Note: the PDK is modified. The flow below ran on ASAP7 with modified .lib files, in which the cells' delays, pin capacitances and power were randomly rescaled. The results are therefore not those of the original ASAP7. The other PDK files (.lef, .gds, wire RC) are unchanged.

**src/rtl/clk_div_ctrl.sv**
```systemverilog
`default_nettype none
// ============================================================================
//  Module   : clk_div_ctrl
//  Purpose  : Run-time programmable clock divider. Produces a registered
//             divided clock (div_out) and a period-start strobe (tick) from
//             clk. New divide ratios arrive over a valid/ready handshake and
//             only take effect on a period boundary, so no output period is
//             ever cut short or stretched.
//  Revision : 1.0  initial release
// ----------------------------------------------------------------------------
//  Ports
//    clk        in   clock, rising edge
//    rst        in   synchronous active-high reset
//    en         in   run request (high = run, low = finish period and stop)
//    cfg_valid  in   new ratio offered
//    cfg_div    in   offered ratio N (CNT_W bits)
//    cfg_ready  out  controller can accept a ratio
//    cfg_err    out  one-cycle pulse after an illegal offer (N < 2)
//    div_out    out  divided clock, high for floor(N/2) of every N cycles
//    tick       out  one-cycle pulse on the first cycle of each period
//    busy       out  divider is running or finishing a period
//    cur_div    out  ratio currently in effect
// ============================================================================
module clk_div_ctrl #(
    parameter int unsigned CNT_W   = 8,
    parameter int unsigned DEF_DIV = 2
) (
    input  logic             clk,
    input  logic             rst,
    input  logic             en,
    input  logic             cfg_valid,
    input  logic [CNT_W-1:0] cfg_div,
    output logic             cfg_ready,
    output logic             cfg_err,
    output logic             div_out,
    output logic             tick,
    output logic             busy,
    output logic [CNT_W-1:0] cur_div
);

    localparam logic [1:0] c_st_idle  = 2'd0;
    localparam logic [1:0] c_st_run   = 2'd1;
    localparam logic [1:0] c_st_pend  = 2'd2;
    localparam logic [1:0] c_st_drain = 2'd3;

    localparam logic [CNT_W-1:0] c_def_div = CNT_W'(DEF_DIV);
    localparam logic [CNT_W-1:0] c_min_div = CNT_W'(2);
    localparam logic [CNT_W-1:0] c_one     = CNT_W'(1);

    // ------------------------------------------------------------------------
    // State and output registers
    // ------------------------------------------------------------------------
    logic [1:0]       r_state;
    logic [CNT_W-1:0] r_cnt;
    logic [CNT_W-1:0] r_cur_div;
    logic [CNT_W-1:0] r_pend_div;
    // Needed only for a ratio accepted while draining; in PEND the pending
    // register is valid by construction.
    logic             r_pend_vld;
    logic             r_div_out;
    logic             r_tick;
    logic             r_cfg_err;
    logic             r_cfg_ready;
    logic             r_busy;

    // ------------------------------------------------------------------------
    // Next-state values
    // ------------------------------------------------------------------------
    logic [1:0]       w_state_nxt;
    logic [CNT_W-1:0] w_cnt_nxt;
    logic [CNT_W-1:0] w_cur_div_nxt;
    logic [CNT_W-1:0] w_pend_div_nxt;
    logic             w_pend_vld_nxt;
    logic             w_div_nxt;
    logic             w_tick_nxt;
    logic             w_err_nxt;

    // ------------------------------------------------------------------------
    // Handshake decode and one counting step with the current ratio
    // ------------------------------------------------------------------------
    logic             w_xfer;
    logic             w_legal;
    logic             w_accept;
    logic             w_reject;
    logic [CNT_W-1:0] w_half;
    logic             w_wrap;
    logic [CNT_W-1:0] w_cnt_inc;
    logic [CNT_W-1:0] w_step_cnt;
    logic             w_step_div;

    assign w_xfer    = cfg_valid && r_cfg_ready;
    assign w_legal   = (cfg_div >= c_min_div);
    assign w_accept  = w_xfer && w_legal;
    assign w_reject  = w_xfer && !w_legal;

    assign w_half    = r_cur_div >> 1;
    assign w_wrap    = (r_cnt == (r_cur_div - c_one));
    // Cannot overflow: the increment is only used when cnt < cur_div - 1.
    assign w_cnt_inc = r_cnt + c_one;

    // On a wrap the new period starts at count 0, which is always in the high
    // half because every legal ratio has floor(N/2) >= 1.
    assign w_step_cnt = w_wrap ? '0 : w_cnt_inc;
    assign w_step_div = w_wrap ? 1'b1 : (w_cnt_inc < w_half);

    // ------------------------------------------------------------------------
    // Next-state / next-output logic
    // ------------------------------------------------------------------------
    always_comb begin
        w_state_nxt    = r_state;
        w_cnt_nxt      = r_cnt;
        w_cur_div_nxt  = r_cur_div;
        w_pend_div_nxt = r_pend_div;
        w_pend_vld_nxt = r_pend_vld;
        w_div_nxt      = r_div_out;
        w_tick_nxt     = 1'b0;
        w_err_nxt      = w_reject;

        case (r_state)
            c_st_idle: begin
                w_cnt_nxt = '0;
                w_div_nxt = 1'b0;
                // Loaded before the start check so a ratio offered together
                // with en governs the very first period.
                if (w_accept) begin
                    w_cur_div_nxt = cfg_div;
                end
                if (en) begin
                    w_state_nxt = c_st_run;
                    w_cnt_nxt   = '0;
                    w_div_nxt   = 1'b1;
                    w_tick_nxt  = 1'b1;
                end
            end

            c_st_run: begin
                w_cnt_nxt  = w_step_cnt;
                w_div_nxt  = w_step_div;
                w_tick_nxt = w_wrap;
                // A ratio accepted on a boundary edge still waits for the
                // following boundary; the wrap above uses the old ratio.
                if (w_accept) begin
                    w_pend_div_nxt = cfg_div;
                    w_pend_vld_nxt = 1'b1;
                    w_state_nxt    = c_st_pend;
                end else if (!en) begin
                    w_state_nxt = c_st_drain;
                end
            end

            c_st_pend: begin
                w_cnt_nxt  = w_step_cnt;
                w_div_nxt  = w_step_div;
                w_tick_nxt = w_wrap;
                if (w_wrap) begin
                    w_cur_div_nxt  = r_pend_div;
                    w_pend_vld_nxt = 1'b0;
                    w_state_nxt    = en ? c_st_run : c_st_drain;
                end
            end

            c_st_drain: begin
                if (en) begin
                    // Run request came back: keep counting seamlessly.
                    w_cnt_nxt  = w_step_cnt;
                    w_div_nxt  = w_step_div;
                    w_tick_nxt = w_wrap;
                    if (w_accept) begin
                        w_pend_div_nxt = cfg_div;
                        w_pend_vld_nxt = 1'b1;
                        w_state_nxt    = c_st_pend;
                    end else if (r_pend_vld) begin
                        w_state_nxt = c_st_pend;
                    end else begin
                        w_state_nxt = c_st_run;
                    end
                end else begin
                    if (w_accept) begin
                        w_pend_div_nxt = cfg_div;
                        w_pend_vld_nxt = 1'b1;
                    end
                    if (w_wrap) begin
                        // Period complete: park low without a tick. Any ratio
                        // accepted while draining (including on this edge)
                        // becomes current here.
                        w_state_nxt    = c_st_idle;
                        w_cnt_nxt      = '0;
                        w_div_nxt      = 1'b0;
                        w_tick_nxt     = 1'b0;
                        w_pend_vld_nxt = 1'b0;
                        if (w_accept) begin
                            w_cur_div_nxt = cfg_div;
                        end else if (r_pend_vld) begin
                            w_cur_div_nxt = r_pend_div;
                        end
                    end else begin
                        w_cnt_nxt = w_step_cnt;
                        w_div_nxt = w_step_div;
                    end
                end
            end

            default: begin
                w_state_nxt = c_st_idle;
                w_cnt_nxt   = '0;
                w_div_nxt   = 1'b0;
            end
        endcase
    end

    // ------------------------------------------------------------------------
    // Registers. cfg_ready and busy are registered from the next state so they
    // always agree with the state actually entered on this edge.
    // ------------------------------------------------------------------------
    always_ff @(posedge clk) begin
        if (rst) begin
            r_state     <= c_st_idle;
            r_cnt       <= '0;
            r_cur_div   <= c_def_div;
            r_pend_div  <= '0;
            r_pend_vld  <= 1'b0;
            r_div_out   <= 1'b0;
            r_tick      <= 1'b0;
            r_cfg_err   <= 1'b0;
            r_cfg_ready <= 1'b1;
            r_busy      <= 1'b0;
        end else begin
            r_state     <= w_state_nxt;
            r_cnt       <= w_cnt_nxt;
            r_cur_div   <= w_cur_div_nxt;
            r_pend_div  <= w_pend_div_nxt;
            r_pend_vld  <= w_pend_vld_nxt;
            r_div_out   <= w_div_nxt;
            r_tick      <= w_tick_nxt;
            r_cfg_err   <= w_err_nxt;
            r_cfg_ready <= (w_state_nxt != c_st_pend);
            r_busy      <= (w_state_nxt != c_st_idle);
        end
    end

    assign cfg_ready = r_cfg_ready;
    assign cfg_err   = r_cfg_err;
    assign div_out   = r_div_out;
    assign tick      = r_tick;
    assign busy      = r_busy;
    assign cur_div   = r_cur_div;

endmodule
`default_nettype wire

```
**config.mk**
```make
export PLATFORM = asap7
export DESIGN_NAME = clk_div_ctrl
export DESIGN_NICKNAME = d
export VERILOG_FILES = /design/src/rtl/clk_div_ctrl.sv
export SDC_FILE = /design/constraint.sdc
export NUM_CORES = 1
export LEC_CHECK = 0
export ABC_AREA = 1
export BUFFER_PORTS_ARGS = -buffer_cell BUFx2_ASAP7_75t_R
export CORE_UTILIZATION = 40
export CORNER = WC
export CTS_CLUSTER_DIAMETER = 15
export DETAILED_ROUTE_END_ITERATION = 6
export PLACE_DENSITY = 0.65
export SLEW_MARGIN = 20
export SYNTH_ARGS = -nofsm -noshare
export SYNTH_HDL_FRONTEND = slang
export SYNTH_SLANG_ARGS = --single-unit
export WC_NLDM_LIB_FILES = /design/modified/asap7sc7p5t_AO_RVT_SS_nldm_211120.lib /design/modified/asap7sc7p5t_INVBUF_RVT_SS_nldm_220122.lib /design/modified/asap7sc7p5t_OA_RVT_SS_nldm_211120.lib /design/modified/asap7sc7p5t_SIMPLE_RVT_SS_nldm_211120.lib /design/modified/asap7sc7p5t_SEQ_RVT_SS_nldm_220123.lib
```
**constraint.sdc**
```tcl
# times in ps, capacitances in fF
create_clock -name clk -period 985 [get_ports clk]
set_clock_uncertainty 10 [all_clocks]
set_input_delay 49.25 -clock clk [delete_from_list [all_inputs] [get_ports clk]]
set_output_delay 49.25 -clock clk [all_outputs]
set_load 2 [all_outputs]
```
**asap7_excerpts/config.mk**
```make
# Some lines of asap7/config.mk
# A value set with ?= is a default, which the design's own settings replace.
export DONT_USE_CELLS          = *x1p*_ASAP7* *xp*_ASAP7*
export DONT_USE_CELLS          += SDF* ICG*
export PLACE_DENSITY ?= 0.60
export MIN_ROUTING_LAYER       ?= M2
export MIN_CLK_ROUTING_LAYER   ?= M4
export MAX_ROUTING_LAYER       ?= M7
```
**asap7_excerpts/tech.lef**
```lef
# Some lines of asap7/lef/asap7_tech_1x_201209.lef
LAYER M1
  TYPE ROUTING ;
  DIRECTION VERTICAL ;
  PITCH 0.036 ;
  WIDTH 0.018 ;
END M1
LAYER M2
  TYPE ROUTING ;
  DIRECTION HORIZONTAL ;
  WIDTH 0.018 ;
  PITCH 0.045 0.036 ;
END M2
LAYER M3
  TYPE ROUTING ;
  DIRECTION VERTICAL ;
  PITCH 0.036 ;
  WIDTH 0.018 ;
END M3
LAYER M4
  TYPE ROUTING ;
  DIRECTION HORIZONTAL ;
  PITCH 0.048 ;
  WIDTH 0.024 ;
END M4
LAYER M5
  TYPE ROUTING ;
  DIRECTION VERTICAL ;
  PITCH 0.048 ;
  WIDTH 0.024 ;
END M5
LAYER M6
  TYPE ROUTING ;
  DIRECTION HORIZONTAL ;
  PITCH 0.064 ;
  WIDTH 0.032 ;
END M6
LAYER M7
  TYPE ROUTING ;
  DIRECTION VERTICAL ;
  PITCH 0.064 ;
  WIDTH 0.032 ;
  TYPE ROUTING ;
  DIRECTION VERTICAL ;
END M7
# Some lines of asap7/lef/asap7sc7p5t_28_R_1x_220121a.lef
SITE asap7sc7p5t
  CLASS CORE ;
  SIZE 0.054 BY 0.270 ;
END asap7sc7p5t
```
**asap7_excerpts/setRC.tcl**
```tcl
# Some lines of asap7/setRC.tcl
# Resistance in kohm and capacitance in fF, per um of wire. Final timing uses extracted values instead.
set_layer_rc -layer M2 -resistance 4.62311E-02 -capacitance 1.84542E-01
set_layer_rc -layer M3 -resistance 3.63251E-02 -capacitance 1.53955E-01
set_layer_rc -layer M4 -resistance 2.03083E-02 -capacitance 1.89434E-01
set_layer_rc -layer M5 -resistance 1.93005E-02 -capacitance 1.71593E-01
set_layer_rc -layer M6 -resistance 1.18619E-02 -capacitance 1.76146E-01
set_layer_rc -layer M7 -resistance 1.25311E-02 -capacitance 1.47030E-01
set_wire_rc -signal -resistance 3.23151E-02 -capacitance 1.73323E-01
set_wire_rc -clock -resistance 5.13971E-02 -capacitance 1.44549E-01
```
**asap7_excerpts/modified/cells.lib**
```liberty
/* modified .lib: these are not the original PDK's values */
/* Excerpt of the modified library that the flow read. Cells: for some kinds of gate, the type with
   the most total area after synthesis (run 1). It also covers part of the worst setup path after
   layout (run 1). Delay tables are given for some arcs of that path, cut to the rows and columns
   near its slews and loads. Of an arc's conditions, only those that set its delay on the path are
   kept. Further tables are examples, with their first few index points only. Units and nominal
   conditions, the same in each file, are given once. Other cells, attributes and tables are
   omitted. */
/* /design/modified/asap7sc7p5t_AO_RVT_SS_nldm_211120.lib (modified) */
library (asap7sc7p5t_AO_RVT_SS_nldm_211120) {
  delay_model : table_lookup;
  capacitive_load_unit (1,ff);
  leakage_power_unit : "1pW";
  time_unit : "1ps";
  voltage_unit : "1V";
  input_threshold_pct_fall : 50;
  input_threshold_pct_rise : 50;
  nom_voltage : 0.63;
  output_threshold_pct_fall : 50;
  output_threshold_pct_rise : 50;
  slew_lower_threshold_pct_fall : 10;
  slew_lower_threshold_pct_rise : 10;
  slew_upper_threshold_pct_fall : 90;
  slew_upper_threshold_pct_rise : 90;
  lu_table_template (delay_template_7x7_x1) {
    variable_1 : input_net_transition;
    variable_2 : total_output_net_capacitance;
  }
  cell (AOI211x1_ASAP7_75t_R) {
    area : 0.17496;
    pin (Y) {
      direction : output;
      function : "(!A1 * !B * !C) + (!A2 * !B * !C)";
      timing () {
        related_pin : "B";
        timing_sense : negative_unate;
        timing_type : combinational;
        when : "(!A1 * A2 * !C)";
        cell_rise (delay_template_7x7_x1) {
          index_1 ("10, 20, 40");
          index_2 ("1.44, 2.88, 5.76, 11.52");
          values ( \
            "18.3885, 27.5776, 45.8915, 82.4127", \
            "19.9566, 29.1903, 47.4779, 84.0656", \
            "22.9787, 32.2584, 50.6498, 87.1107" \
          );
        }
      }
    }
    pin (A1) {
      direction : input;
      capacitance : 0.90527;
    }
    pin (A2) {
      direction : input;
      capacitance : 1.00301;
    }
    pin (B) {
      direction : input;
      capacitance : 0.975938;
    }
    pin (C) {
      direction : input;
      capacitance : 1.07625;
    }
  }
  cell (AOI21x1_ASAP7_75t_R) {
    area : 0.11664;
    leakage_power () {
      value : 1483.19;
    }
    pin (Y) {
      direction : output;
      function : "(!A1 * !B) + (!A2 * !B)";
    }
    pin (A1) {
      direction : input;
      capacitance : 1.22505;
    }
    pin (A2) {
      direction : input;
      capacitance : 1.05357;
    }
    pin (B) {
      direction : input;
      capacitance : 1.26896;
    }
  }
}
/* /design/modified/asap7sc7p5t_INVBUF_RVT_SS_nldm_220122.lib (modified) */
library (asap7sc7p5t_INVBUF_RVT_SS_nldm_211120) {
  lu_table_template (delay_template_7x7_x1) {
    variable_1 : input_net_transition;
    variable_2 : total_output_net_capacitance;
  }
  cell (BUFx2_ASAP7_75t_R) {
    area : 0.0729;
    leakage_power () {
      value : 773.219;
    }
    pin (Y) {
      direction : output;
      function : "A";
      timing () {
        related_pin : "A";
        timing_sense : positive_unate;
        timing_type : combinational;
        cell_rise (delay_template_7x7_x1) {
          index_1 ("5, 10");
          index_2 ("1.44, 2.88, 5.76");
          values ( \
            "19.5257, 23.7638, 31.4923", \
            "21.0434, 25.3005, 32.9494" \
          );
        }
      }
    }
    pin (A) {
      direction : input;
      capacitance : 0.622995;
    }
  }
  cell (INVx1_ASAP7_75t_R) {
    area : 0.04374;
    leakage_power () {
      value : 325.293;
    }
    pin (Y) {
      direction : output;
      function : "!A";
      timing () {
        related_pin : "A";
        timing_sense : negative_unate;
        timing_type : combinational;
        cell_rise (delay_template_7x7_x1) {
          index_1 ("5, 10");
          index_2 ("0.72, 1.44, 2.88");
          values ( \
            "9.33987, 13.7459, 22.446", \
            "11.0032, 15.4396, 24.1496" \
          );
        }
      }
    }
    pin (A) {
      direction : input;
      capacitance : 0.694519;
    }
  }
}
/* /design/modified/asap7sc7p5t_OA_RVT_SS_nldm_211120.lib (modified) */
library (asap7sc7p5t_OA_RVT_SS_nldm_211120) {
  lu_table_template (delay_template_7x7_x1) {
    variable_1 : input_net_transition;
    variable_2 : total_output_net_capacitance;
  }
  power_lut_template (power_template_7x7_x1) {
    variable_1 : input_transition_time;
    variable_2 : total_output_net_capacitance;
  }
  cell (OAI21x1_ASAP7_75t_R) {
    area : 0.11664;
    leakage_power () {
      value : 1202.8;
    }
    pin (Y) {
      direction : output;
      function : "(!A1 * !A2) + (!B)";
      timing () {
        related_pin : "A2";
        timing_sense : negative_unate;
        timing_type : combinational;
        cell_fall (delay_template_7x7_x1) {
          index_1 ("40, 80, 160");
          index_2 ("0.72, 1.44");
          values ( \
            "13.4087, 16.1377", \
            "17.4904, 21.0445", \
            "22.9194, 27.7804" \
          );
        }
      }
      internal_power () {
        related_pin : "B";
        when : "(!A1 * A2)";
        rise_power (power_template_7x7_x1) {
          index_1 ("5, 10");
          index_2 ("0.72, 1.44, 2.88");
          values ( \
            "0.294154, 0.297834, 0.301064", \
            "0.288925, 0.292598, 0.297805" \
          );
        }
      }
    }
    pin (A1) {
      direction : input;
      capacitance : 1.05909;
    }
    pin (A2) {
      direction : input;
      capacitance : 0.900598;
    }
    pin (B) {
      direction : input;
      capacitance : 1.20259;
    }
  }
}
/* /design/modified/asap7sc7p5t_SIMPLE_RVT_SS_nldm_211120.lib (modified) */
library (asap7sc7p5t_SIMPLE_RVT_SS_nldm_211120) {
  lu_table_template (delay_template_7x7_x1) {
    variable_1 : input_net_transition;
    variable_2 : total_output_net_capacitance;
  }
  power_lut_template (power_template_7x7_x1) {
    variable_1 : input_transition_time;
    variable_2 : total_output_net_capacitance;
  }
  cell (AND3x1_ASAP7_75t_R) {
    area : 0.08748;
    leakage_power () {
      value : 1296.71;
    }
    pin (Y) {
      direction : output;
      function : "(A * B * C)";
      timing () {
        related_pin : "A";
        timing_sense : positive_unate;
        timing_type : combinational;
        cell_rise (delay_template_7x7_x1) {
          index_1 ("5, 10, 20");
          index_2 ("0.72, 1.44");
          values ( \
            "42.0719, 49.7254", \
            "43.66, 51.2684", \
            "47.3002, 54.931" \
          );
        }
      }
    }
    pin (A) {
      direction : input;
      capacitance : 0.680348;
    }
    pin (B) {
      direction : input;
      capacitance : 0.633805;
    }
    pin (C) {
      direction : input;
      capacitance : 0.632825;
    }
  }
  cell (NAND2x1_ASAP7_75t_R) {
    area : 0.08748;
    leakage_power () {
      value : 530.348;
    }
    pin (Y) {
      direction : output;
      function : "(!A) + (!B)";
      timing () {
        related_pin : "B";
        timing_sense : negative_unate;
        timing_type : combinational;
        cell_rise (delay_template_7x7_x1) {
          index_1 ("10, 20, 40, 80");
          index_2 ("0.72, 1.44, 2.88");
          values ( \
            "12.565, 17.022, 25.5266", \
            "15.7932, 20.0877, 28.6802", \
            "20.795, 26.4489, 35.3002", \
            "27.6958, 35.381, 47.363" \
          );
        }
      }
    }
    pin (A) {
      direction : input;
      capacitance : 0.980393;
    }
    pin (B) {
      direction : input;
      capacitance : 0.979911;
    }
  }
  cell (NOR2x1_ASAP7_75t_R) {
    area : 0.08748;
    leakage_power () {
      value : 1122.6;
    }
    pin (Y) {
      direction : output;
      function : "(!A * !B)";
      internal_power () {
        related_pin : "B";
        rise_power (power_template_7x7_x1) {
          index_1 ("5, 10");
          index_2 ("0.72, 1.44, 2.88");
          values ( \
            "0.150413, 0.152602, 0.153804", \
            "0.14638, 0.149006, 0.151203" \
          );
        }
      }
    }
    pin (A) {
      direction : input;
      capacitance : 1.15645;
    }
    pin (B) {
      direction : input;
      capacitance : 1.17545;
    }
  }
  cell (NOR3x1_ASAP7_75t_R) {
    area : 0.16038;
    pin (Y) {
      direction : output;
      function : "(!A * !B * !C)";
      timing () {
        related_pin : "A";
        timing_sense : negative_unate;
        timing_type : combinational;
        cell_fall (delay_template_7x7_x1) {
          index_1 ("40, 80, 160");
          index_2 ("0.72, 1.44, 2.88, 5.76");
          values ( \
            "17.5057, 21.4199, 27.5361, 38.3763", \
            "23.7162, 29.0743, 37.4386, 50.2685", \
            "32.9626, 40.0421, 51.6934, 69.0245" \
          );
        }
      }
    }
    pin (A) {
      direction : input;
      capacitance : 1.52108;
    }
    pin (B) {
      direction : input;
      capacitance : 1.47446;
    }
    pin (C) {
      direction : input;
      capacitance : 1.41896;
    }
  }
  cell (OR3x1_ASAP7_75t_R) {
    area : 0.08748;
    leakage_power () {
      value : 480.696;
    }
    pin (Y) {
      direction : output;
      function : "(A) + (B) + (C)";
      timing () {
        related_pin : "A";
        timing_sense : positive_unate;
        timing_type : combinational;
        cell_rise (delay_template_7x7_x1) {
          index_1 ("5, 10, 20");
          index_2 ("0.72, 1.44, 2.88");
          values ( \
            "18.2883, 22.9213, 31.7993", \
            "19.9462, 24.6021, 33.5218", \
            "23.2526, 27.8837, 36.7021" \
          );
        }
      }
    }
    pin (A) {
      direction : input;
      capacitance : 0.576638;
    }
    pin (B) {
      direction : input;
      capacitance : 0.536448;
    }
    pin (C) {
      direction : input;
      capacitance : 0.536995;
    }
  }
  cell (XOR2x2_ASAP7_75t_R) {
    area : 0.16038;
    leakage_power () {
      value : 1876.17;
    }
    pin (Y) {
      direction : output;
      function : "(A * !B) + (!A * B)";
      timing () {
        related_pin : "A";
        timing_sense : positive_unate;
        timing_type : combinational;
        when : "!B";
        cell_rise (delay_template_7x7_x1) {
          index_1 ("5, 10, 20");
          index_2 ("1.44, 2.88");
          values ( \
            "40.8197, 48.3646", \
            "42.6196, 50.1484", \
            "45.7202, 53.2487" \
          );
        }
      }
    }
    pin (A) {
      direction : input;
      capacitance : 0.915035;
    }
    pin (B) {
      direction : input;
      capacitance : 0.973248;
    }
  }
}
/* /design/modified/asap7sc7p5t_SEQ_RVT_SS_nldm_220123.lib (modified) */
library (asap7sc7p5t_SEQ_RVT_SS_nldm_220123) {
  lu_table_template (delay_template_7x7) {
    variable_1 : input_net_transition;
    variable_2 : total_output_net_capacitance;
  }
  power_lut_template (passive_power_template_7x1) {
    variable_1 : input_transition_time;
  }
  cell (DFFHQNx1_ASAP7_75t_R) {
    area : 0.2916;
    leakage_power () {
      value : 2014.87;
    }
    pin (QN) {
      direction : output;
      function : "IQN";
      timing () {
        related_pin : "CLK";
        timing_sense : non_unate;
        timing_type : rising_edge;
        cell_fall (delay_template_7x7) {
          index_1 ("40, 80, 160");
          index_2 ("5.76, 11.52");
          values ( \
            "81.5035, 102.404", \
            "88.6209, 109.529", \
            "98.6173, 119.549" \
          );
        }
      }
    }
    pin (CLK) {
      direction : input;
      capacitance : 0.589562;
      internal_power () {
        when : "(!D * !QN)";
        fall_power (passive_power_template_7x1) {
          index_1 ("5, 10, 20");
          values ( \
            "0.302372, 0.300963, 0.298218" \
          );
        }
      }
    }
    pin (D) {
      direction : input;
      capacitance : 0.692638;
    }
    ff (IQN,IQNN) {
      clocked_on : "CLK";
      next_state : "!D";
    }
  }
}
```
(results with the modified .lib)
Word level (Yosys, flattened, before mapping)

Index checks and enable logic that the tools add are counted.

Output and inout port bits: 13
Input bits: 12
Word-level logic and storage cells: 70
Flip-flop bits (word level): 32

Magnitude comparators: 2
Multiplexer cells: 33
Reductions and logical operators: 13
Add/subtract/negate cells: 2
Equality and inequality tests: 10

Operators by type and width:

| kind                  | count |
|---|---|
| $mux W8               | 9 |
| $pmux W8 S3           | 2 |
| $mux W2               | 9 |
| $ne A2 B2 Y1 const B  | 5 |
| $mux W1               | 9 |
| $pmux W1 S3           | 3 |
| $add A8 B1 Y8 const B | 1 |
| $eq A8 B8 Y1          | 1 |
| $ge A8 B2 Y1 const B  | 1 |
| $lt A8 B7 Y1          | 1 |
| $pmux W2 S4           | 1 |
| $sub A8 B1 Y8 const B | 1 |
| $reduce_and A6 Y1     | 1 |
| $reduce_bool A3 Y1    | 2 |
| $eq A2 B2 Y1 const B  | 2 |
| $reduce_and A2 Y1     | 2 |
| $reduce_or A2 Y1      | 2 |
| $logic_and A1 B1 Y1   | 3 |
| $ne A3 B3 Y1 const B  | 1 |
| $eq A2 B1 Y1 const B  | 1 |
| $logic_not A2 Y1      | 1 |
| $reduce_bool A2 Y1    | 1 |
| $logic_not A1 Y1      | 1 |

Logic depth before layout (Yosys ltp)

Gate-level depths: netlist (run 1).

Depth after elaboration: 6
Gate-level depth with buffers: 12
Gate-level depth less buffers: 10

Worst setup path after synthesis (run 1)

Ideal clock, no wire load.

Path kind: reg2reg
Start: reg r_cur_div[1], in the netlist cur_div[1]
End: reg r_cur_div[7], in the netlist cur_div[7]
Library setup time: 19.3 ps
Path buffers: 2
Slack: 595.8 ps
Data arrival time: 360.0 ps
Data required time: 955.7 ps
Period minus slack after synthesis: 389.2 ps
Cell stages (with the launch flop): 12
Cells stage by stage: DFFHQNx1 BUFx12f NAND2x2 NOR3x1 NAND2x1 AOI21x1 AOI211x1 AOI21x1 NOR2x2 BUFx12f OAI21x1 AOI21x1

Cells in the longest elaborated chain, start to end: 4
Elaborated cells on any way between the ends: 5
Classes of those cells: add/sub (1); eq/ne (3); reduce/logical (1)

RTL lines:

| what                            | line | RTL |
|---|---|---|
| start, declared                 | 55   | `logic [CNT_W-1:0] r_cur_div;` |
| start signal, assigned          | 219  | `r_cur_div <= c_def_div;` |
| start signal, assigned          | 230  | `r_cur_div <= w_cur_div_nxt;` |
| $sub A8 B1 Y8 (*)               | 97   | `assign w_wrap = (r_cnt == (r_cur_div - c_one));` |
| $eq A8 B8 Y1 (*)                | 97   |  |
| $ne A2 B2 Y1 (no line)          | n/a  |  |
| $reduce_and A6 Y1 (no line) (*) | n/a  |  |

Every way passes the cells marked *; elsewhere a longest branch is shown, timed or not.
A chain may end at the register's enable or synchronous reset.

Worst setup path in the final report (run 1)

Start: reg r_cur_div[1], in the netlist cur_div[1]
End: reg r_cur_div[6], in the netlist cur_div[6]

The elaborated chain is that of the path after synthesis.

Cells and area after synthesis (run 1), for the excerpt's cell types

Instances and area:

| library cell                  | count | area (um^2) |
|---|---|---|
| DFFHQNx1                      | 32    | 9.331 |
| OAI21x1                       | 28    | 3.266 |
| NOR2x1                        | 32    | 2.799 |
| AOI21x1                       | 20    | 2.333 |
| NAND2x1                       | 24    | 2.100 |
| INVx1                         | 34    | 1.487 |
| NOR3x1                        | 8     | 1.283 |
| BUFx2                         | 15    | 1.094 |
| AOI211x1                      | 2     | 0.350 |
| XOR2x2                        | 2     | 0.321 |
| AND3x1                        | 3     | 0.262 |
| OR3x1                         | 3     | 0.262 |
| types not in the excerpt (15) | 69    | 8.063 |
| total                         | 272   | 32.951 |

Slew, load and delay along the final worst setup path (run 1)

Extracted parasitics: loads include the wires, and delays are computed at the effective capacitance, not at the whole load.

Path kind: reg2reg
Launch clock arrival: 68.8 ps

Arc by arc:

| library cell | timing arc | edges        | input wire delay (ps) | slew at the input (ps) | load (fF) | arc delay (ps) |
|---|---|---|---|---|---|---|
| DFFHQNx1     | CLK to QN  | rise to fall | 0.0                   | 55.8                   | 10.82     | 102.3 |
| NAND2x2      | B to Y     | fall to rise | 0.7                   | 90.8                   | 9.78      | 62.9 |
| NOR3x1       | A to Y     | rise to fall | 0.9                   | 83.5                   | 2.08      | 33.2 |
| NAND2x1      | B to Y     | fall to rise | 0.1                   | 34.7                   | 2.21      | 29.4 |
| AOI21x1      | A2 to Y    | rise to fall | 0.2                   | 41.1                   | 1.08      | 13.9 |
| AOI211x1     | B to Y     | fall to rise | 0.1                   | 18.5                   | 5.60      | 46.0 |
| AOI21x1      | A1 to Y    | rise to fall | 0.5                   | 89.8                   | 3.56      | 32.8 |
| NOR2x2       | B to Y     | fall to rise | 0.3                   | 38.7                   | 17.79     | 56.6 |
| OAI21x1      | A2 to Y    | rise to fall | 1.4                   | 107.6                  | 1.31      | 22.6 |
| AOI21x1      | B to Y     | fall to rise | 0.1                   | 40.9                   | 0.77      | 16.8 |

Data arrival time: 489.7 ps
Data required time: 1,026.2 ps
Slack: 536.5 ps

(results with the modified .lib)
==> results of run 1 <==
## worst paths after layout
check | start | end | slack (ps)
worst max-delay path | cur_div[1] | cur_div[6] | 536
worst min-delay path | cfg_div[6] | r_pend_div[6] | 6
worst max register to register | cur_div[1] | cur_div[6] | 536
worst min register to register | r_pend_div[7] | cur_div[7] | 53
## metrics by stage
stage | total power [uW] | hold slack (ps)
after floorplan | 68.6 | 52.1
after global placement | 70.2 | 58.5
after detailed placement | 70.4 | 59.2
after CTS | 108 | 3.06
after global routing | 111 | 0.256
final | 107 | 5.64
## logic make-up after synthesis
| kind of cell | synth area share [%] |
|---|---|
| and+or+nand+nor | 26.5 |
| DFF | 28.3 |
| buffers and inverters | 11.5 |
| xor gates and xnor gates | 0.973 |
| AOI/OAI and AO/OA | 32.7 |
## critical path, cell delays in order (launching register included)
cell and delay [ps]:
DFFHQNx1 102, NAND2x2 63, NOR3x1 33, NAND2x1 29
AOI21x1 14, AOI211x1 46, AOI21x1 33, NOR2x2 57
OAI21x1 23, AOI21x1 17
## state kept, by name, indices dropped and copies added, names as in the netlist
register    count
cfg_ready       1
tick            1
cur_div         8
r_pend_vld      1
busy            1
cfg_err         1
r_pend_div      8
div_out         1
r_cnt           8
r_state         2
## cell usage after synthesis (all sizes together) (5+ instances only)
library cell  count  area share, %
AO21             14            3.7
AOI21            20            7.1
BUF              20            6.2
DFFHQN           32             28
INV              38            5.2
NAND2            26            7.3
NAND3             5            2.4
NOR2             36             10
NOR3              8            3.9
OA21             17            5.3
OA211             9            3.2
OAI21            28            9.9
## final cells by class
cell class	instances	area [sq um]	share of cell area, %
Inverter	38	1.72	4.73
Clock buffer	7	1.24	3.41
Sequential cell	32	9.33	25.7
Multi-Input combinational cell	182	19.8	54.6
Timing Repair Buffer	30	2.19	6.02
Tap cell	66	1.92	5.29
Clock inverter	1	0.102	0.281
## repair_timing
item | CTS | global route
hold buffers | 2 | 4
endpoints found under the hold margin | 3 | 4
endpoints found under the setup margin | 0 | 0
## metal layers
layer	up-vias	wire [microns]	global-route usage [%]
M7	-	0	0
M6	0	0	0
M5	0	17	1.95
M4	18	26	1.71
M3	58	244	10.2
M2	1149	233	13.4
M1	923	-	-
## power by group
| part | leakage (uW) | total (uW) | switching [uW] | internal (uW) |
|---|---|---|---|---|
| sequential | 0.0556 | 28.8 | 5.09 | 23.7 |
| combinational | 0.184 | 40.7 | 25.7 | 14.8 |
| clock | 0.0109 | 37.8 | 14.8 | 23.0 |
==> flow_metrics.env, run 1 <==
export IMPL_cts_buffers_inserted=5
export IMPL_crit_arrival_ps=490
export IMPL_clock_path_buffers=2
export IMPL_row_count=33
export IMPL_final_cell_area_sq_um=36.3
export IMPL_portBuffers=24
export IMPL_wl_per_cell_microns=1.47
export IMPL_syn_area_per_cell_sq_um=0.121
export IMPL_grt_max_degree=18
export IMPL_powerDensity_mw_per_mm2=2950
export IMPL_diodes=0
export IMPL_gp_congestion=0.538
export IMPL_path_max_fanout=16
export IMPL_max_freq_mhz=2230
export IMPL_io_pins=25
export IMPL_clk_latency_ps=69
export IMPL_place_area_sq_um=34.6
export IMPL_htreeDepth=2
export IMPL_start_util_pct=41.0
export IMPL_mostFrequentLayoutCells="35 x BUFx2, 34 x INVx1, 32 x NOR2x1, 32 x DFFHQNx1, 28 x OAI21x1"
export IMPL_vias=2148
export IMPL_area_growth_pct=10.3
export IMPL_drv_slew=0
export IMPL_tightest_slew_ps=229
export IMPL_hold_viol_final=0
export IMPL_stdcell_count=356
export IMPL_postCtsSetupBuffers=0
export IMPL_die_y_microns=11.1
export IMPL_outcome="finished clean"
export IMPL_drc=0
export IMPL_drt_pass1_iterations=3
export IMPL_viasPerCell=6.03
export IMPL_fin_crit_ps=449
export IMPL_grt_pass1_wl_microns=893
export IMPL_synth_async_reset_ratio_pct=0
export IMPL_grt_pass1_vias=1993
export IMPL_cts_tree="built"
export IMPL_setup_tns_ps=0
export IMPL_track_usage_pct=5.57
export IMPL_worst_setup_path_type="reg -> reg"
export IMPL_cts_root_buf="BUFx2"
export IMPL_antenna_left=0
export IMPL_fin_util_pct=45.2
export IMPL_synth_warnings=1
export IMPL_synth_area_sq_um=33.0
export IMPL_placed_cells=342
export IMPL_p_leak_uw=0.250
export IMPL_drive_above_1_share_pct=27.6
export IMPL_synthFlopType="DFFHQNx1"
export IMPL_setup_slack_ps=536
export IMPL_ir_drop_mv=1.11
export IMPL_cts_sinks=32
export IMPL_fillerInstances=430
export IMPL_startpoint_type="flop"
export IMPL_maxCapViolations=0
export IMPL_yosys_register_bits=32
export IMPL_endpoint_kind="flop"
export IMPL_rsz0062_at_grt="no"
export IMPL_clk_pin_slew_ps=56
export IMPL_drt_initial_drc_count=29
export IMPL_syn_inst=272
export IMPL_synth_fp_nets=284
export IMPL_rr_worst_depth=9
export IMPL_die_w_microns=11.1
export IMPL_min_path_cells=2
export IMPL_core_area_sq_um=80.4
export IMPL_ys_types=27
export IMPL_grt_ovfl_total=0
export IMPL_slew_limit_headroom_pct=28.5
export IMPL_dpl_hpwl_microns=418
export IMPL_period_share_pct=45.5
export IMPL_synth_yosys_seq_area_share_pct=28.3
export IMPL_min_path_type="in -> reg"
export IMPL_nets=301
export IMPL_dieArea_sq_um=123
export IMPL_setup_violations=0
export IMPL_dp_slack_ps=543
export IMPL_required_ps=1026
export IMPL_layout_commonest_cell="BUFx2"
export IMPL_drt_total_wl_microns=522
export IMPL_cts_resized_gates=0
Note: power is estimated with default switching activity, not from simulation.
==> run 2, diff against run 1 <==
--- a/config.mk
+++ b/config.mk
@@ -5,7 +5,7 @@
 export SDC_FILE = /design/constraint.sdc
 export NUM_CORES = 1
 export LEC_CHECK = 0
-export ABC_AREA = 1
+export ABC_AREA = 0
 export BUFFER_PORTS_ARGS = -buffer_cell BUFx2_ASAP7_75t_R
 export CORE_UTILIZATION = 40
 export CORNER = WC
==> constraint.sdc (replaced) <==
# times in ps, capacitances in fF
create_clock -name clk -period 415 [get_ports clk]
set_clock_uncertainty 10 [all_clocks]
set_input_delay 20.75 -clock clk [delete_from_list [all_inputs] [get_ports clk]]
set_output_delay 20.75 -clock clk [all_outputs]
set_load 2 [all_outputs]
(results with the modified .lib)
==> flow_metrics.env, run 2 <==
export IMPL_viasPerCell=6.36
export IMPL_min_path_type="in -> reg"
export IMPL_die_w_microns=10.6
export IMPL_startpoint_type="flop"
export IMPL_fillerInstances=378
export IMPL_drt_pass1_iterations=4
export IMPL_dr_wl_m3_microns=270
export IMPL_cp_slowest_cell="AND5x1"
export IMPL_synth_yosys_seq_area_share_pct=31.8
export IMPL_clk_pin_slew_ps=43
export IMPL_die_y_microns=10.6
export IMPL_ys_top_cells_by_count="32 x DFFHQNx1, 24 x INVx1, 24 x OA211x2"
export IMPL_powerDensity_mw_per_mm2=6000
export IMPL_synth_top_area_share_pct=31.8
export IMPL_layout_commonest_cell="BUFx2"
export IMPL_placed_cells=328
export IMPL_stdcell_count=352
export IMPL_portBuffers=24
export IMPL_path_max_fanout=6
export IMPL_synthFlopType="DFFHQNx1"
export IMPL_drc=0
export IMPL_clock_path_buffers=2
export IMPL_fin_util_pct=49.5
export IMPL_vias=2238
export IMPL_syn_inst=235
export IMPL_drv_slew=0
export IMPL_synth_fp_nets=247
export IMPL_setup_violations=23
export IMPL_htreeDepth=2
export IMPL_synth_warnings=1
export IMPL_ir_drop_mv=1.38
export IMPL_crit_arrival_ps=494
export IMPL_cts_sinks=32
export IMPL_row_count=31
export IMPL_endpoint_kind="flop"
export IMPL_cts_buffers_inserted=5
export IMPL_grt_pass1_vias=1999
export IMPL_hold_viol_final=0
export IMPL_yosysMostFrequentCell="DFFHQNx1"
export IMPL_ys_types=38
export IMPL_whs_ps=4.36
export IMPL_cts_tree="built"
export IMPL_worst_setup_path_type="reg -> reg"
export IMPL_required_ps=455
export IMPL_synth_area_sq_um=29.4
export IMPL_dpl_hpwl_microns=415
export IMPL_setup_slack_ps=-38.8
export IMPL_worst_path_largest_cell_delay_ps=82
export IMPL_core_area_sq_um=71.4
export IMPL_p_sw_uw=86.3
export IMPL_tightest_slew_ps=96.3
export IMPL_p_int_uw=125
export IMPL_syn_area_per_cell_sq_um=0.125
export IMPL_combPwrFrac_pct=47.4
export IMPL_nets=301
export IMPL_fin_crit_ps=454
export IMPL_synth_async_reset_ratio_pct=0
export IMPL_io_pins=25
export IMPL_diodes=0
export IMPL_yosys_register_bits=32
export IMPL_track_usage_pct=6.25
export IMPL_crit_family="simple AND/OR/NAND/NOR gates"
export IMPL_total_power_uw=212
export IMPL_period_share_pct=109
export IMPL_synthTopCellsByArea="DFFHQNx1 32%, OA211x2 9.5%, NAND2x1 5.7%"
export IMPL_antenna_left=0
export IMPL_path_common_cell="OR3x1"
export IMPL_maxCapViolations=0
export IMPL_rsz0062_at_grt="yes"
export IMPL_wl_m4_microns=32
export IMPL_slew_limit_headroom_pct=69.9
export IMPL_switching_share_pct=40.7
export IMPL_outcome="finished with violations"
export IMPL_grt_ovfl_total=0
export IMPL_dieArea_sq_um=112
export IMPL_drive_above_1_share_pct=53.8
export IMPL_grt_pass1_wl_microns=906
export IMPL_cts_root_buf="BUFx2"
export IMPL_grt_max_degree=26
export IMPL_wl_per_cell_microns=1.58
export IMPL_max_freq_mhz=2200
export IMPL_clk_latency_ps=66
export IMPL_cp_num_buf_inv=2
export IMPL_synth_top_area_cell="DFFHQNx1"
export IMPL_p_leak_uw=0.271
export IMPL_top_layer_used="M5"
export IMPL_p_seq_share_pct=29.6
export IMPL_wl_m2_microns=239
export IMPL_gp_congestion=0.522
export IMPL_area_growth_pct=20.2
export IMPL_mostFrequentLayoutCells="71 x BUFx2, 32 x DFFHQNx1, 24 x OA211x2, 23 x INVx1, 19 x NAND2x1"
export IMPL_cp_cell_sequence="BUFx6f > XOR2x2 > AND5x1 > OR3x1 > OA211x2 > BUFx2 > AO21x2 > AND3x1 > OR3x1"
export IMPL_drt_initial_drc_count=68
export IMPL_drt_total_wl_microns=557
export IMPL_start_util_pct=41.1
export IMPL_clkPwrFrac_pct=23.0
export IMPL_failed_checks="setup timing"
[run 2: layout make-up]
cell class	instances	area, sq um	area share, %
multi-input combinational	160	17.6	49.8
sequential	32	9.33	26.4
timing repair buffer	66	4.90	13.9
tap	62	1.81	5.12
inverter	24	1.06	3.01
clock buffer	8	0.627	1.77
[run 2: final timing paths]
check	from	to	slack, ps	depth (start not counted)
setup / recovery	cur_div[3]	cur_div[1]	-39	9
hold / removal	cfg_div[3]	r_pend_div[3]	4	3
setup reg to reg	cur_div[3]	cur_div[1]	-39	9
hold reg to reg	r_pend_vld	r_pend_vld	66	2
[run 2: logic make-up after synthesis]
kind of cell	count (synthesis)	share of synthesized area, %
buf+inv	43	8.59
flops	32	31.8
simple gates	80	25.9
fa+ha+maj	2	0.893
compound gates	65	25.8
xor+xnor	13	7.10
[run 2: power by group through the flow]
| stage | logic [uW] | clock network [uW] | registers [uW] |
|---|---|---|---|
| finish | 100 | 48.8 | 62.8 |
| global route | 105 | 51.6 | 63.3 |
| CTS | 99.7 | 49.1 | 62.8 |
| detailed placement | 97.4 | 0 | 64.9 |
| global placement | 97.2 | 0 | 64.8 |
| floorplan | 76.6 | 0 | 67.3 |
[run 2: tightest hold or removal path, cell delays in order]
cell	delay (ps)
BUFx2	18
BUFx2	23
OA211x2	33
[run 2: per-layer routing]
layer / vias up / GRT usage [%]
M7: - / 0
M6: 0 / 0
M5: 0 / 2.17
M4: 19 / 1.83
M3: 88 / 12.0
M2: 1203 / 14.4
M1: 928 / -
[run 2: timing repair]
action,in CTS,in global routing
endpoints found under the setup margin,23,23
resized for setup,2,0
pin swaps,6,4
setup buffers,0,1
endpoints found under the hold margin,10,3
hold buffers,12,3
[run 2: per-stage QoR]
stage,TNS (ps),instance area (sq um),setup slack (ps)
6_report,-701,35.3,-38.8
5_1_grt,-894,35.3,-46.7
4_1_cts,-682,35.0,-36.7
3_5_place_dp,-677,33.5,-37.3
3_3_place_gp,-610,33.5,-34.0
2_1_floorplan,-1239,29.5,-69.0
